--- config.mk ---
export PLATFORM = asap7
export DESIGN_NAME = ballplayer_img_cmd_ctrl_flat
export DESIGN_NICKNAME = d
export VERILOG_FILES = /design/src/rtl/ballplayer_img_cmd_ctrl_pkg.sv /design/src/rtl/ballplayer_img_cmd_ctrl_if.sv /design/src/rtl/ballplayer_img_cmd_ctrl_hold_repeat.sv /design/src/rtl/ballplayer_img_cmd_ctrl.sv /design/src/flat_wrapper.sv
export SDC_FILE = /design/constraint.sdc
export NUM_CORES = 1
export LEC_CHECK = 0
export ABC_CLOCK_PERIOD_IN_PS = 515
export BUFFER_PORTS_ARGS = -buffer_cell BUFx4_ASAP7_75t_R
export CORE_MARGIN = 0.5
export CORE_UTILIZATION = 35
export CORNER = BC
export DETAILED_ROUTE_END_ITERATION = 10
export PLACE_DENSITY = 0.51
export SETUP_SLACK_MARGIN = 15.0
export SYNTH_ARGS = -nofsm -noshare
export SYNTH_HDL_FRONTEND = slang
export SYNTH_SLANG_ARGS = --single-unit
--- constraint.sdc ---
# times in ps, capacitances in fF
create_clock -name clk -period 515 [get_ports clk]
set_input_delay 25.75 -clock clk [delete_from_list [all_inputs] [get_ports clk]]
set_output_delay 25.75 -clock clk [all_outputs]
set_load 1 [all_outputs]
--- src/rtl/ballplayer_img_cmd_ctrl_pkg.sv ---
`default_nettype none
// ============================================================================
// Module      : ballplayer_pkg
// Description : Shared constants, FSM state type and image-ID step helpers
//               for the image-selection command controller.
// Revision    : 1.0 - initial release
// ============================================================================
package ballplayer_pkg;

    // Image ID width. It covers up to 8 images.
    localparam int ID_W = 3;

    // Key indices for the non-direct-select keys.
    localparam int KEY_PREV = 8;
    localparam int KEY_NEXT = 9;
    localparam int KEY_AUTO = 10;
    localparam int KEY_HOME = 11;

    typedef enum logic [0:0] {
        IDLE = 1'b0,
        REQ  = 1'b1
    } state_t;

    // Next ID, wrapping from n-1 back to 0.
    function automatic logic [ID_W-1:0] id_next(input logic [ID_W-1:0] id, input int n);
        return (int'(id) == n - 1) ? '0 : id + ID_W'(1);
    endfunction

    // Previous ID, wrapping from 0 to n-1.
    function automatic logic [ID_W-1:0] id_prev(input logic [ID_W-1:0] id, input int n);
        return (id == '0) ? ID_W'(n - 1) : id - ID_W'(1);
    endfunction

endpackage
`default_nettype wire

--- src/rtl/ballplayer_img_cmd_ctrl_if.sv ---
`default_nettype none
// ============================================================================
// Module      : ballplayer_img_cmd_ctrl_if
// Description : Image request channel to the LCD display (valid/ready).
//               master: controller side, slave: display side.
//               req_valid / req_id flow master->slave, req_ready back.
// Revision    : 1.0 - initial release
// ============================================================================
interface ballplayer_img_cmd_ctrl_if;
    import ballplayer_pkg::*;

    logic            req_valid;
    logic            req_ready;
    logic [ID_W-1:0] req_id;

    modport master (output req_valid, output req_id, input req_ready);
    modport slave  (input req_valid, input req_id, output req_ready);

endinterface
`default_nettype wire

--- src/rtl/ballplayer_img_cmd_ctrl_hold_repeat.sv ---
`default_nettype none
// ============================================================================
// Module      : ballplayer_hold_repeat
// Description : Hold-to-repeat timer for one key. After a start pulse, while
//               the key stays held, fires tick after REPEAT_DLY cycles and
//               then every REPEAT_PER cycles. Releasing the key disarms it.
// Ports       : clk, rst_n     - clock, async active-low reset
//               held           - debounced key level
//               start          - decoded press of this key
//               tick           - one-cycle repeat request
// Revision    : 1.0 - initial release
// ============================================================================
module ballplayer_hold_repeat #(
    parameter int REPEAT_DLY = 6000000,
    parameter int REPEAT_PER = 2400000
) (
    input  wire logic clk,
    input  wire logic rst_n,
    input  wire logic held,
    input  wire logic start,
    output logic      tick
);

    localparam int MAX_CNT = (REPEAT_DLY > REPEAT_PER) ? REPEAT_DLY : REPEAT_PER;
    localparam int CNT_W   = (MAX_CNT > 1) ? $clog2(MAX_CNT) : 1;

    logic             armed;
    logic             rep_phase;  // 0: initial delay, 1: periodic repeat
    logic [CNT_W-1:0] cnt;
    logic [CNT_W-1:0] limit;

    assign limit = rep_phase ? CNT_W'(REPEAT_PER - 1) : CNT_W'(REPEAT_DLY - 1);
    assign tick  = armed & held & (cnt == limit);

    always_ff @(posedge clk or negedge rst_n) begin
        if (!rst_n) begin
            armed     <= 1'b0;
            rep_phase <= 1'b0;
            cnt       <= '0;
        end else if (!held) begin
            armed     <= 1'b0;
            rep_phase <= 1'b0;
            cnt       <= '0;
        end else if (start) begin
            armed     <= 1'b1;
            rep_phase <= 1'b0;
            cnt       <= '0;
        end else if (armed) begin
            if (cnt == limit) begin
                cnt       <= '0;
                rep_phase <= 1'b1;
            end else begin
                cnt <= cnt + 1'b1;
            end
        end
    end

endmodule
`default_nettype wire

--- src/rtl/ballplayer_img_cmd_ctrl.sv ---
`default_nettype none
// ============================================================================
// Module      : ballplayer_img_cmd_ctrl
// Description : Image-selection command controller. Decodes keyboard pulses,
//               hold-repeat and auto-slideshow ticks into a target image ID
//               and forwards it to the display over a valid/ready channel.
// Ports       : clk, rst_n   - 12 MHz clock, async active-low reset
//               key_pulse    - one-cycle press pulses (16 keys)
//               key_out      - debounced held levels (16 keys)
//               req          - image request channel (master)
//               cur_id       - last ID accepted by the display
//               auto_on      - slideshow mode active
//               cmd_pulse    - one cycle per target update
// Revision    : 1.0 - initial release
// ============================================================================
module ballplayer_img_cmd_ctrl
    import ballplayer_pkg::*;
#(
    parameter int NUM_IMAGES = 8,
    parameter int AUTO_CNT   = 36000000,
    parameter int REPEAT_DLY = 6000000,
    parameter int REPEAT_PER = 2400000
) (
    input  wire logic                 clk,
    input  wire logic                 rst_n,
    input  wire logic [15:0]          key_pulse,
    input  wire logic [15:0]          key_out,
    ballplayer_img_cmd_ctrl_if.master req,
    output logic [ID_W-1:0]           cur_id,
    output logic                      auto_on,
    output logic                      cmd_pulse
);

    localparam int AUTO_W = (AUTO_CNT > 1) ? $clog2(AUTO_CNT) : 1;

    // Keys that mean something: in-range direct selects plus keys 8..11.
    // Masked keys behave as if never pressed, so they cannot win priority.
    localparam logic [7:0]  SEL_MASK = 8'((1 << NUM_IMAGES) - 1);
    localparam logic [15:0] KEY_MASK = {4'b0000, 4'b1111, SEL_MASK};

    logic [15:0]       keys;
    logic              win_hit;
    logic [3:0]        win_idx;
    logic              cmd_valid;
    logic [ID_W-1:0]   cmd_id;
    logic              kbd_evt;
    logic              auto_toggle;
    logic [1:0]        rep_start;   // [0]: prev key, [1]: next key
    logic [1:0]        rep_tick;
    logic              auto_tick;
    logic [AUTO_W-1:0] auto_cnt;
    logic [ID_W-1:0]   target;
    logic              pending;
    logic              pending_d;
    logic              take;
    state_t            state;
    state_t            state_d;
    logic [ID_W-1:0]   req_id_q;
    logic [ID_W-1:0]   req_id_d;
    logic [ID_W-1:0]   cur_id_d;
    logic              unused_keys;

    assign unused_keys = ^{key_out[15:10], key_out[7:0]};

    // ---------------------------------------------------------------- decode
    assign keys = key_pulse & KEY_MASK;

    // Lowest-index valid key wins.
    always_comb begin
        win_hit = 1'b0;
        win_idx = 4'd0;
        for (int i = 15; i >= 0; i--) begin
            if (keys[i]) begin
                win_hit = 1'b1;
                win_idx = 4'(i);
            end
        end
    end

    generate
        for (genvar g = 0; g < 2; g++) begin : g_rep
            ballplayer_hold_repeat #(
                .REPEAT_DLY (REPEAT_DLY),
                .REPEAT_PER (REPEAT_PER)
            ) u_rep (
                .clk   (clk),
                .rst_n (rst_n),
                .held  (key_out[KEY_PREV + g]),
                .start (rep_start[g]),
                .tick  (rep_tick[g])
            );
        end
    endgenerate

    assign auto_tick = auto_on & (auto_cnt == AUTO_W'(AUTO_CNT - 1));

    // Priority: key pulses, then prev repeat, next repeat, then auto tick.
    always_comb begin
        cmd_valid   = 1'b0;
        cmd_id      = target;
        kbd_evt     = 1'b0;
        auto_toggle = 1'b0;
        rep_start   = 2'b00;
        if (win_hit) begin
            kbd_evt = 1'b1;
            if (win_idx < 4'd8) begin
                cmd_valid = 1'b1;
                cmd_id    = win_idx[ID_W-1:0];
            end else if (win_idx == 4'(KEY_PREV)) begin
                cmd_valid    = 1'b1;
                cmd_id       = id_prev(target, NUM_IMAGES);
                rep_start[0] = 1'b1;
            end else if (win_idx == 4'(KEY_NEXT)) begin
                cmd_valid    = 1'b1;
                cmd_id       = id_next(target, NUM_IMAGES);
                rep_start[1] = 1'b1;
            end else if (win_idx == 4'(KEY_AUTO)) begin
                auto_toggle = 1'b1;
            end else begin
                cmd_valid = 1'b1;
                cmd_id    = '0;
            end
        end else if (rep_tick[0]) begin
            kbd_evt   = 1'b1;
            cmd_valid = 1'b1;
            cmd_id    = id_prev(target, NUM_IMAGES);
        end else if (rep_tick[1] && !key_out[KEY_PREV]) begin
            // Holding prev as well suppresses next repeats.
            kbd_evt   = 1'b1;
            cmd_valid = 1'b1;
            cmd_id    = id_next(target, NUM_IMAGES);
        end else if (auto_tick) begin
            cmd_valid = 1'b1;
            cmd_id    = id_next(target, NUM_IMAGES);
        end
    end

    always_ff @(posedge clk or negedge rst_n) begin
        if (!rst_n) begin
            auto_on   <= 1'b0;
            auto_cnt  <= '0;
            target    <= '0;
            cmd_pulse <= 1'b0;
        end else begin
            auto_on   <= auto_on ^ auto_toggle;
            cmd_pulse <= cmd_valid;
            if (cmd_valid) begin
                target <= cmd_id;
            end
            if (kbd_evt || !auto_on || auto_tick) begin
                auto_cnt <= '0;
            end else begin
                auto_cnt <= auto_cnt + 1'b1;
            end
        end
    end

    // ------------------------------------------------------------------- FSM
    always_ff @(posedge clk or negedge rst_n) begin
        if (!rst_n) begin
            state    <= IDLE;
            pending  <= 1'b0;
            req_id_q <= '0;
            cur_id   <= '0;
        end else begin
            state    <= state_d;
            pending  <= pending_d;
            req_id_q <= req_id_d;
            cur_id   <= cur_id_d;
        end
    end

    always_comb begin
        state_d  = state;
        req_id_d = req_id_q;
        cur_id_d = cur_id;
        take     = 1'b0;
        case (state)
            IDLE: begin
                if (pending) begin
                    state_d  = REQ;
                    req_id_d = target;
                    take     = 1'b1;
                end
            end
            REQ: begin
                if (req.req_ready) begin
                    cur_id_d = req_id_q;
                    if (pending) begin
                        req_id_d = target;
                        take     = 1'b1;
                    end else begin
                        state_d = IDLE;
                    end
                end
            end
            default: state_d = IDLE;
        endcase
        // A new command in the same cycle re-arms pending (last wins).
        pending_d = cmd_valid | (pending & ~take);
    end

    assign req.req_valid = (state == REQ);
    assign req.req_id    = req_id_q;

endmodule
`default_nettype wire

--- src/flat_wrapper.sv ---
// flat-port wrapper written by rule: the top's interface ports become plain ports
module ballplayer_img_cmd_ctrl_flat import ballplayer_pkg::*;
#(
    parameter int NUM_IMAGES = 8,
    parameter int AUTO_CNT   = 36000000,
    parameter int REPEAT_DLY = 6000000,
    parameter int REPEAT_PER = 2400000
)
  (clk, rst_n, key_pulse, key_out, cur_id, auto_on, cmd_pulse, req_req_valid, req_req_id, req_req_ready);
  ballplayer_img_cmd_ctrl_if req_i ();
  input  wire logic clk;
  input  wire logic rst_n;
  input  wire logic [15:0] key_pulse;
  input  wire logic [15:0] key_out;
  output logic [ID_W-1:0] cur_id;
  output logic auto_on;
  output logic cmd_pulse;
  output wire logic [$bits(req_i.req_valid)-1:0] req_req_valid;
  output wire logic [$bits(req_i.req_id)-1:0] req_req_id;
  input wire logic [$bits(req_i.req_ready)-1:0] req_req_ready;
  assign req_req_valid = req_i.req_valid;
  assign req_req_id = req_i.req_id;
  assign req_i.req_ready = req_req_ready;
  ballplayer_img_cmd_ctrl #(.NUM_IMAGES(NUM_IMAGES), .AUTO_CNT(AUTO_CNT), .REPEAT_DLY(REPEAT_DLY), .REPEAT_PER(REPEAT_PER)) u_core (.clk(clk), .rst_n(rst_n), .key_pulse(key_pulse), .key_out(key_out), .req(req_i), .cur_id(cur_id), .auto_on(auto_on), .cmd_pulse(cmd_pulse));
endmodule
==> Yosys cells after proc, flatten, opt, wreduce, memory -nomap -nowiden <==
Index checks and enable logic that the tools add are counted.
{ "totals": {"ff_bits": 89, "input_bits": 35, "output_inout_bits": 9, "elab_cells": 142} }
{ "classes": {"add_sub_neg": 5, "n_lt_le_gt_ge": 1, "eq_ne": 15, "mux": 86, "bitwise_logic": 10, "n_reduce_logical": 11} }
{ "ops": {"columns": ["operator", "n"], "rows": [
  ["23-bit 2-to-1 mux", 10],
  ["4-bit 2-to-1 mux", 12],
  ["23-bit by 1-bit adder with 23-bit output (second input constant)", 2],
  ["23-bit equality test", 2],
  ["1-bit 2-to-1 mux", 46],
  ["3-bit 2-to-1 mux", 12],
  ["26-bit by 1-bit adder with 26-bit output (second input constant)", 1],
  ["26-bit equality test (second input constant)", 1],
  ["26-bit 2-to-1 mux", 1],
  ["4-bit equality test (second input constant)", 3],
  ["3-bit by 1-bit != test with 1-bit output (second input constant)", 4],
  ["1-bit AND", 6],
  ["3-bit one-hot mux with 2 select lines", 1],
  ["2-bit AND reduction", 3],
  ["5-bit != test (second input constant)", 1],
  ["4-bit < comparator (second input constant)", 1],
  ["2-bit 2-to-1 mux", 2],
  ["2-bit by 1-bit != test with 1-bit output (second input constant)", 2],
  ["1-bit one-hot mux with 2 select lines", 2],
  ["4-bit nonzero test", 1],
  ["3-bit by 1-bit adder with 3-bit output (second input constant)", 1],
  ["3-bit by 1-bit equality test with 1-bit output (second input constant)", 1],
  ["3-bit logical NOT", 1],
  ["3-bit AND reduction", 1],
  ["8 further kinds", 11]
]} }

==> Longest topological paths before layout <==
Gate-level depths: netlist (run 1).
{ "logic_depth": {"ltp_word": 19, "mapped_depth": 10, "mapped_depth_nobuf": 8} }

==> Modules after synthesis <==
A second synthesis (run 1) with hierarchy kept.
{ "hier_totals": {"hier_cells": 489, "hier_area_um2": 72.929} }
{ "by_module_without_submodules": {"columns": ["module", "n_inst", "cells_each", "area_each_um2", "seq_area_each_um2"], "rows": [
  ["ballplayer_hold_repeat", 2, 130, 20.033, 9.477],
  ["ballplayer_img_cmd_ctrl", 1, 229, 32.863, 14.784]
]} }

==> Least setup slack after synthesis (run 1) <==
Ideal clock, no wire load.
{ "synth_timing": {"path_kind": "flip-flop to flip-flop", "from": "reg u_core.auto_cnt[0]", "to": "reg u_core.auto_cnt[21]", "setup_ps": 14.5, "arrival_time_ps": 282.7, "path_slack_ps": 217.8, "path_stages_with_launch": 8, "path_buffers": 0, "period_less_slack_ps": 297.2, "cell_sequence": "DFFASRHQNx1 > OR4x2 > OR4x2 > OR5x2 > OR3x2 > OR4x2 > XOR2x2 > AND2x4"} }
{ "synth_between": {"elab_chain_cells": 4} }
{ "synth_rtl": {"columns": ["item", "line", "text"], "rows": [
  ["start: declaration", "ballplayer_img_cmd_ctrl.sv:51", "logic [AUTO_W-1:0] auto_cnt;"],
  ["start signal: assignment", "ballplayer_img_cmd_ctrl.sv:153", "auto_cnt <= auto_cnt + 1'b1;"],
  ["branches (longest 3 deep; another with 26-bit by 1-bit adder with 26-bit output)", null, null],
  ["26-bit 2-to-1 mux (*)", "ballplayer_img_cmd_ctrl.sv:150", "if (kbd_evt || !auto_on || auto_tick) begin"]
]} }
Every way passes the cells marked *.
A chain may end at the register's enable or synchronous reset.

==> Worst setup path in the final report (run 1) <==
Ends and elaborated chain as after synthesis.

==> results of run 1 <==
==> cell families (layout without fill, tap and decap cells) <==
family,after synthesis,in the layout
AO/OA/AOI/OAI,100,100
XOR/XNOR,21,21
buffers and inverters,67,95
flip-flops,89,89
other,1,89
AND/OR/NAND/NOR,227,227
==> cell usage in the layout (no fill, tap or decap), types with 11 or more instances in the layout <==
cell / Yosys / final
OR5x1: 16 / 16
OAI21x1: 24 / 24
XOR2x2: 11 / 11
AND3x1: 44 / 44
AO21x1: 25 / 25
OR4x1: 24 / 24
NAND2x1: 32 / 32
OA21x2: 12 / 12
NOR2x1: 13 / 13
AND2x2: 27 / 27
INVx1: 51 / 51
BUFx4: 0 / 34
OR3x1: 32 / 32
TIEHIx1: 1 / 89
DFFASRHQNx1: 89 / 89
OR2x2: 13 / 13
==> final timing paths <==
| path | slack, ps | from | cells after the start | endpoint |
|---|---|---|---|---|
| worst min register to register | 48 | u_core.g_rep[1].u_rep.rep_phase | 1 | u_core.g_rep[1].u_rep.rep_phase |
| worst max-delay path | 201 | u_core.auto_cnt[0] | 7 | u_core.auto_cnt[21] |
| min in group clk | 4 | key_out[9] | 3 | u_core.g_rep[1].u_rep.armed |
| worst min-delay path | -2 | rst_n | 1 | u_core.g_rep[1].u_rep.cnt[19] |
| max in group asynchronous | 446 | rst_n | 1 | u_core.auto_cnt[12] |
| worst max register to register | 201 | u_core.auto_cnt[0] | 7 | u_core.auto_cnt[21] |
==> area by class of cell <==
| type | instances | share of cell area (%) |
|---|---|---|
| tap | 106 | 3.67 |
| clock buffer | 12 | 1.66 |
| clock inverter | 4 | 0.728 |
| tie | 89 | 4.63 |
| inverter | 52 | 2.72 |
| timing repair buffer | 27 | 3.21 |
| multi-input combinational | 348 | 43.3 |
| sequential | 89 | 40.1 |
==> worst reg2reg max path, stage delays in order, from the launching register on <==
cell	delay, ps
DFFASRHQNx1	57
OR4x2	45
OR4x2	41
OR5x2	49
OR3x2	35
OR4x2	35
XOR2x2	26
AND2x4	13
==> state kept, by name (all words and copies together), names as in the netlist, 2 cells and up <==
register and flops:
u_core.target 3, u_core.g_rep.u_rep.rep_phase 2, u_core.cur_id 3, u_core.auto_cnt 26, u_core.req.req_id 3, u_core.g_rep.u_rep.armed 2, u_core.g_rep.u_rep.cnt 46
==> where the power goes <==
| group | switching (µW) | internal, µW |
|---|---|---|
| clock network | 97.8 | 72.4 |
| logic | 36.2 | 26.3 |
| registers | 5.07 | 159 |
==> layer usage <==
metal / GRT usage, % / vias up / routed length (µm)
M1: - / 1937 / -
M2: 16.5 / 2904 / 569
M3: 14.4 / 132 / 696
M4: 1.25 / 35 / 53
M5: 2.39 / 0 / 35
M6: 0 / 0 / 0
M7: 0 / - / 0
==> cell usage after synthesis, drive strengths merged (14+ instances only) <==
cell,instances
INV,52
AO21,25
DFFASRHQN,89
OAI21,24
OR5,17
OR3,36
AND3,46
OR2,14
AND2,28
OR4,28
BUF,15
NAND2,32
==> metrics by stage <==
step,cells,cell area [µm²],power (µW),hold slack [ps]
5_1_grt,727,84.2,413,0.992
6_report,727,84.2,397,-1.52
3_3_place_gp,709,82.0,231,46.1
2_1_floorplan,593,77.5,211,8.85
3_5_place_dp,709,82.0,232,46.2
4_1_cts,727,84.2,402,2.15
==> flow_summary_export.csv, run 1 <==
group,metric,value,unit
synthesis,synth_area,73.6,µm²
clock_tree,clkTransAtPathRegs,21,ps
timing,worst_pin_slew,249,ps
timing,finalSetupViolCount,0,
power_and_ir_drop,peakVddDrop,1.30,mV
final_layout,multiInputGateArea,36.4,µm²
synthesis,synth_comb_area_leader,"simple AND/OR/NAND/NOR gates",
clock_tree,post_cts.repair.setup_buffers,0,
clock_tree,cts-htree-levels,3,
clock_tree,clock_sinks,89,
detailed_routing,ant_nets,0,
global_routing,grt_max_degree,90,
run_status,status,"finished with violations",
clock_tree,clkLatencyLatePin,49,ps
timing,hold_viol,4,
placed_design,dpl.hpwl,957,µm
worst_setup_path,critPathBufInv,0,
worst_setup_path,critical_path.max_stage_delay,57,ps
global_routing,grt-ovfl-total,0,
detailed_routing,wire_per_inst,1.86,µm
worst_setup_path,crit_chain,"OR4x2 -> OR4x2 -> OR5x2 -> OR3x2 -> OR4x2 -> XOR2x2 -> AND2x4",
detailed_routing,wl,1360,µm
synthesis,ys_ff_latch,89,
synthesis,synth_xor_area_share,4.57,%
synthesis,synth_compound_area_share,15.7,%
synthesis,synth_top_area_share,45.8,%
synthesis,seq_area_frac_synth,45.8,%
detailed_routing,drc,0,
timing,max-slew-margin-rel,22.3,%
synthesis,yosys.area_share.adder,0,%
clock_tree,post_cts_resized,0,
worst_setup_path,crit_path_start_kind,"flip-flop",
synthesis,netlist-cell-type-count,43,
detailed_routing,vias,5008,
timing,maxSlewViolCount,0,
synthesis,synth-main-ff-cell,"DFFASRHQNx1",
final_layout,diodes,0,
worst_setup_path,crit_top_cell,"OR4x2",
global_routing,grt_pass1_vias,4734,
job,max_cap_violations,0,
final_layout,register_area,33.7,µm²
synthesis,yosys.area_share.simple,29.2,%
floorplanning,start_util,35.7,%
placed_design,place.port_buffers,25,
placed_design,dp_slack,206,ps
final_layout,fillers,1064,
floorplanning,core_area,206,µm²
synthesis,synthTopCellsByArea,"DFFASRHQNx1 46%, AND3x1 5.2%, NAND2x1 3.8%",
placed_design,gp_congestion,0.562,
synthesis,yosysTopAreaCell,"DFFASRHQNx1",
final_layout,final_util,40.8,%
detailed_routing,drtIter0Drc,167,
power_and_ir_drop,powerDensity,4720,nW/µm²
global_routing,grt_usage,7.07,%
worst_setup_path,critical-path-top-delay-family,"simple AND/OR/NAND/NOR gates",
worst_setup_path,worst_path_max_delay_cell,"DFFASRHQNx1",
final_layout,drive_gt1_share,22.7,%
timing,setup_slack,201,ps
worst_setup_path,crit_path_end_kind,"flip-flop",
worst_setup_path,cp_max_fo,7,
floorplanning,die_h,15.5,µm
worst_setup_path,critical_path_class,"reg2reg",
timing,fmax,3.18,GHz
hold_path,hp-class,"in2async",
final_layout,fin_nets,651,
floorplanning,die-area,240,µm²
detailed_routing,vias_per_cell,6.89,
run_status,violations,"hold timing",
timing,hold_ws,-1.52,ps
floorplanning,row_count,53,
worst_setup_path,required,551,ps
timing,min_period,314,ps
global_routing,grt_pass1_wl,2240,µm
clock_tree,cts_tree,"done",
worst_setup_path,cp.arrival,351,ps
floorplanning,die_width,15.5,µm
final_layout,area_delta_synth_final,14.3,%
synthesis,syn_inst,505,
timing,clock_skew,3.33,ps
synthesis,synthArstFlopShare,100,%
timing,tns,0,ps
timing,min_period_over_period,61.0,%
clock_tree,numCtsBuffers,9,
timing,rsz0062_at_grt,"no",
synthesis,syn_area_per_cell,0.146,µm²
floorplanning,io_pins,44,
clock_tree,root_buffer,"BUFx4",
clock_tree,ctsHoldBuffers,2,
synthesis,ys_warn_count,1,
power_and_ir_drop,leakagePower,0.0385,µW
detailed_routing,first_pass_iters,4,
clock_tree,clockBufferDepth,2,
Power figures use the tool's default switching activity.
==> run 2, diff against run 1 <==
--- a/config.mk
+++ b/config.mk
@@ -5,7 +5,7 @@
 export SDC_FILE = /design/constraint.sdc
 export NUM_CORES = 1
 export LEC_CHECK = 0
-export ABC_CLOCK_PERIOD_IN_PS = 515
+export ABC_CLOCK_PERIOD_IN_PS = 300
 export BUFFER_PORTS_ARGS = -buffer_cell BUFx4_ASAP7_75t_R
 export CORE_MARGIN = 0.5
 export CORE_UTILIZATION = 35
==> constraint.sdc (replaced) <==
# times in ps, capacitances in fF
create_clock -name clk -period 300 [get_ports clk]
set_input_delay 15 -clock clk [delete_from_list [all_inputs] [get_ports clk]]
set_output_delay 15 -clock clk [all_outputs]
set_load 1 [all_outputs]
==> flow_summary_export.csv, run 2 (same netlist as run 1, synthesis figures left out) <==
group,metric,value,unit
run_status,violations,"hold timing",
final_layout,final_cell_mix,"89 x DFFASRHQNx1, 89 x TIEHIx1, 51 x INVx1",
timing,clock_skew,4.00,ps
detailed_routing,drtIter0Drc,162,
power_and_ir_drop,power_switching,228,µW
detailed_routing,m3_length,731,µm
power_and_ir_drop,p_int,446,µW
job,max_cap_violations,0,
hold_path,hp-class,"in2async",
timing,maxSlewViolCount,0,
floorplanning,die_width,15.5,µm
final_layout,area_delta_synth_final,17.7,%
detailed_routing,wl,1380,µm
detailed_routing,vias,5202,
run_status,status,"finished with violations",
clock_tree,root_buffer,"BUFx4",
worst_setup_path,crit_path_start_kind,"flip-flop",
worst_setup_path,critical_path_class,"reg2reg",
detailed_routing,wire_per_inst,1.82,µm
clock_tree,cts-htree-levels,3,
worst_setup_path,cp.arrival,316,ps
worst_setup_path,r2r_setup_slack,20,ps
floorplanning,row_count,53,
clock_tree,cts_tree,"done",
final_layout,largest_reg_flops,46,
timing,worst_pin_slew,230,ps
clock_tree,clockBufferDepth,2,
timing,hold_ws,-6.88,ps
final_layout,fin_nets,682,
power_and_ir_drop,p_comb_share,16.3,%
worst_setup_path,cp_max_fo,5,
global_routing,grt_usage,7.19,%
placed_design,place.port_buffers,25,
floorplanning,core_area,206,µm²
timing,min_period_over_period,93.3,%
global_routing,grt_pass1_vias,4944,
detailed_routing,ant_nets,0,
global_routing,grt-ovfl-total,0,
detailed_routing,vias_per_cell,6.86,
global_routing,grt_max_degree,90,
timing,tns,0,ps
power_and_ir_drop,leakagePower,0.0427,µW
worst_setup_path,crit_path_end_kind,"flip-flop",
floorplanning,die_h,15.5,µm
detailed_routing,wirelength_m2,566,µm
timing,max-slew-margin-rel,28.2,%
final_layout,diodes,0,
timing,finalSetupViolCount,0,
timing,min_period,280,ps
power_and_ir_drop,clkPwrFrac,41.8,%
placed_design,dp_slack,17.4,ps
clock_tree,clkLatencyLatePin,50,ps
floorplanning,die-area,240,µm²
final_layout,regMostFlops,"u_core.g_rep.u_rep.cnt",
worst_setup_path,required,336,ps
detailed_routing,drc,0,
placed_design,dpl.hpwl,975,µm
detailed_routing,first_pass_iters,4,
detailed_routing,m4_length,48,µm
power_and_ir_drop,switching_share,33.9,%
timing,setup_slack,20.0,ps
placed_design,dp_cells,727,
timing,rsz0062_at_grt,"yes",
clock_tree,clkTransAtPathRegs,20,ps
power_and_ir_drop,seqPwrFrac,41.8,%
final_layout,stdcell_count,758,
clock_tree,numCtsBuffers,9,
power_and_ir_drop,powerDensity,7780,nW/µm²
power_and_ir_drop,peakVddDrop,2.11,mV
timing,hold_viol,9,
final_layout,reg.largest.list,"u_core.g_rep.u_rep.cnt: 46 flops, u_core.auto_cnt: 26 flops",
final_layout,drive_gt1_share,26.4,%
floorplanning,io_pins,44,
timing,fmax,3.57,GHz
detailed_routing,maxUsedRoutingLayer,"M5",
global_routing,grt_pass1_wl,2280,µm
placed_design,gp_congestion,0.561,
clock_tree,clock_sinks,89,
floorplanning,start_util,35.7,%
[run 2: per-stage QoR]
| step | hold WS, ps | instance area [µm²] | total power (µW) | util [%] |
|---|---|---|---|---|
| floorplan | -1.90 | 77.5 | 362 | - |
| global placement | 35.2 | 83.6 | 398 | 40.5 |
| detailed placement | 35.1 | 83.6 | 399 | 40.5 |
| CTS | 2.68 | 85.9 | 683 | 41.7 |
| global route | 2.40 | 86.6 | 702 | 42.0 |
| finish | -6.88 | 86.6 | 674 | 42.0 |
[run 2: worst paths after layout]
path | startpoint | to | depth (start not counted)
max reg2reg | u_core.g_rep[0].u_rep.cnt[1] | u_core.target[2] | 8
min | rst_n | u_core.g_rep[1].u_rep.cnt[18] | 2
max | u_core.g_rep[0].u_rep.cnt[1] | u_core.target[2] | 8
max in group asynchronous | rst_n | u_core.auto_cnt[9] | 2
min reg2reg | u_core.g_rep[1].u_rep.rep_phase | u_core.g_rep[1].u_rep.rep_phase | 1
min in group clk | req_req_ready | u_core.cur_id[1] | 4
[run 2: repair_timing]
item,in CTS,in global routing
setup buffers,2,7
gates resized for setup,0,1
pin swaps,0,7
hold endpoints to repair,12,0
hold buffers,6,0
setup endpoints to repair,2,26
[run 2: critical path, cell delays in order (launching register included)]
cell	delay (ps)
DFFASRHQNx1	51
OR5x1	40
OR3x1	34
OR3x1	27
OR4x1	32
AND3x1	25
AO21x1	27
INVx2	11
OA22x2	17
[run 2: cell type report]
| class | count | area, µm² |
|---|---|---|
| Clock buffer | 13 | 1.47 |
| Clock inverter | 3 | 0.277 |
| Fill cell | 1067 | 120 |
| Inverter | 52 | 2.29 |
| Multi-Input combinational cell | 348 | 36.5 |
| Sequential cell | 89 | 33.7 |
| Tap cell | 106 | 3.09 |
| Tie cell | 89 | 3.89 |
| Timing Repair Buffer | 58 | 5.35 |
[run 2: routing by layer]
layer | vias up | track usage [%]
M5 | 0 | 2.41
M6 | 0 | 0
M7 | - | 0
M4 | 38 | 1.37
M2 | 3029 | 16.2
M1 | 1999 | -
M3 | 136 | 15.0
[run 2: power by group through the flow]
stage / Combinational (µW) / Sequential [µW] / Clock, µW
after floorplan: 72.2 / 289 / 0
after global placement: 108 / 290 / 0
after detailed placement: 108 / 290 / 0
after CTS: 110 / 282 / 290
after global routing: 116 / 282 / 303
final: 110 / 282 / 282
==> run 3, diff against run 2 <==
==> constraint.sdc (replaced) <==
# times in ps, capacitances in fF
create_clock -name clk -period 300 [get_ports clk]
set_input_delay 45 -clock clk [delete_from_list [all_inputs] [get_ports clk]]
set_output_delay 45 -clock clk [all_outputs]
set_load 1 [all_outputs]
==> flow_summary_export.csv, run 3 (same netlist as run 1, synthesis figures left out) <==
group,metric,value,unit
run_status,status,"completed",
worst_setup_path,critical_path_class,"reg2reg",
worst_setup_path,critical_path.max_stage_delay,51,ps
detailed_routing,first_pass_iters,3,
placed_design,place.port_buffers,25,
power_and_ir_drop,p_int,435,µW
clock_tree,root_buffer,"BUFx4",
worst_setup_path,critical-path-top-delay-family,"simple AND/OR/NAND/NOR gates",
final_layout,drive_gt1_share,26.2,%
clock_tree,cts_tree,"done",
final_layout,regMostFlops,"u_core.g_rep.u_rep.cnt",
clock_tree,numCtsBuffers,9,
floorplanning,die-area,240,µm²
final_layout,area_delta_synth_final,18.0,%
detailed_routing,vias_per_cell,6.88,
floorplanning,core_area,206,µm²
worst_setup_path,crit_chain,"OR4x1 -> OR4x2 -> OR5x2 -> OR4x2 -> OR3x1 -> XOR2x2 -> AND2x2",
global_routing,grt_max_degree,90,
detailed_routing,vias,5194,
clock_tree,clkTransAtPathRegs,22,ps
worst_setup_path,crit_path_start_kind,"flip-flop",
clock_tree,clkLatencyLatePin,50,ps
placed_design,dpl.hpwl,1000,µm
timing,rsz0062_at_grt,"no",
final_layout,diodes,0,
final_layout,design_area,86.9,µm²
power_and_ir_drop,switching_share,36.0,%
power_and_ir_drop,leakagePower,0.0427,µW
power_and_ir_drop,power_switching,245,µW
worst_setup_path,required,336,ps
worst_setup_path,critPathBufInv,0,
timing,maxSlewViolCount,0,
floorplanning,die_h,15.5,µm
worst_setup_path,cp_max_fo,4,
worst_setup_path,worst_path_max_delay_cell,"DFFASRHQNx1",
clock_tree,clockBufferDepth,2,
placed_design,placed_area,84.3,µm²
timing,setup_slack,22.4,ps
job,max_cap_violations,0,
global_routing,grt_usage,7.27,%
timing,fmax,3.60,GHz
placed_design,dp_slack,13.3,ps
timing,hold_viol,0,
placed_design,gp_congestion,0.571,
timing,clock_skew,4.20,ps
clock_tree,cts-htree-levels,3,
power_and_ir_drop,p_comb_share,16.4,%
worst_setup_path,crit_top_cell,"OR4x2",
detailed_routing,ant_nets,0,
floorplanning,die_width,15.5,µm
floorplanning,io_pins,44,
detailed_routing,m3_length,731,µm
final_layout,reg.largest.list,"u_core.g_rep.u_rep.cnt: 46 flops, u_core.auto_cnt: 26 flops",
detailed_routing,wire_per_inst,1.84,µm
timing,max-slew-margin-rel,26.9,%
timing,min_period_over_period,92.5,%
floorplanning,row_count,53,
timing,tns,0,ps
final_layout,final_cell_mix,"89 x DFFASRHQNx1, 89 x TIEHIx1, 51 x INVx1",
hold_path,hp-class,"in2async",
detailed_routing,drtIter0Drc,119,
power_and_ir_drop,powerDensity,7820,nW/µm²
power_and_ir_drop,seqPwrFrac,41.4,%
power_and_ir_drop,peakVddDrop,2.27,mV
global_routing,grt_pass1_vias,4942,
worst_setup_path,crit_path_end_kind,"flip-flop",
final_layout,fin_nets,679,
detailed_routing,drc,0,
clock_tree,ctsHoldBuffers,0,
timing,worst_pin_slew,234,ps
detailed_routing,wl,1390,µm
global_routing,grt_pass1_wl,2310,µm
clock_tree,clock_sinks,89,
power_and_ir_drop,clkPwrFrac,42.2,%
timing,min_period,278,ps
detailed_routing,wirelength_m2,565,µm
floorplanning,start_util,35.7,%
detailed_routing,m4_length,60,µm
timing,finalSetupViolCount,0,
global_routing,grt-ovfl-total,0,
worst_setup_path,cp.arrival,314,ps
final_layout,largest_reg_flops,46,
==> run 3: path summary, 6_finish.rpt <==
path                       slack [ps]                            start                              end  cells past startpoint
max                                22               u_core.auto_cnt[6]              u_core.auto_cnt[25]                      7
min                                 5                            rst_n    u_core.g_rep[1].u_rep.cnt[16]                      1
max reg2reg                        22               u_core.auto_cnt[6]              u_core.auto_cnt[25]                      7
min reg2reg                        48  u_core.g_rep[1].u_rep.rep_phase  u_core.g_rep[1].u_rep.rep_phase                      1
max in group asynchronous         225                            rst_n     u_core.g_rep[0].u_rep.cnt[8]                      1
min in group clk                   12                       key_out[9]      u_core.g_rep[1].u_rep.armed                      2
==> run 3: per-stage QoR <==
| stage | total power, µW | hold WS, ps | instances | util (%) |
|---|---|---|---|---|
| 2_1_floorplan | 362 | 28.1 | 593 | - |
| 3_3_place_gp | 402 | 47.1 | 734 | 40.9 |
| 3_5_place_dp | 402 | 47.2 | 734 | 40.9 |
| 4_1_cts | 688 | 9.88 | 752 | 42.0 |
| 5_1_grt | 708 | 8.70 | 755 | 42.1 |
| 6_report | 680 | 4.87 | 755 | 42.1 |
==> run 3: what timing repair did <==
action,4_1_cts,5_1_grt
endpoints found under the setup margin,2,11
resized for setup,0,1
setup buffers,2,3
pin swaps,2,6
==> run 3: area by class of cell <==
cell class	count	area [µm²]
inverter	52	2.29
clock buffer	11	1.22
timing repair buffer	55	5.29
multi-input combinational	348	36.5
fill	1104	119
tap	106	3.09
tie	89	3.89
clock inverter	5	0.948
sequential	89	33.7
==> run 3: power groups by stage <==
stage	logic [µW]	clock network (µW)	registers, µW
final	112	287	282
after global routing	118	307	283
after CTS	112	294	282
after detailed placement	112	0	290
after global placement	111	0	290
after floorplan	72.2	0	289
==> run 3: per-layer routing <==
layer  track usage [%]  vias to the layer above  part of all wire, %
M5                2.17                        0                  2.3
M7                   0                        -                    0
M4                1.37                       36                  4.3
M1                   -                     1993                    -
M6                   0                        0                    0
M2                16.6                     3008                   41
M3                15.3                      157                   53
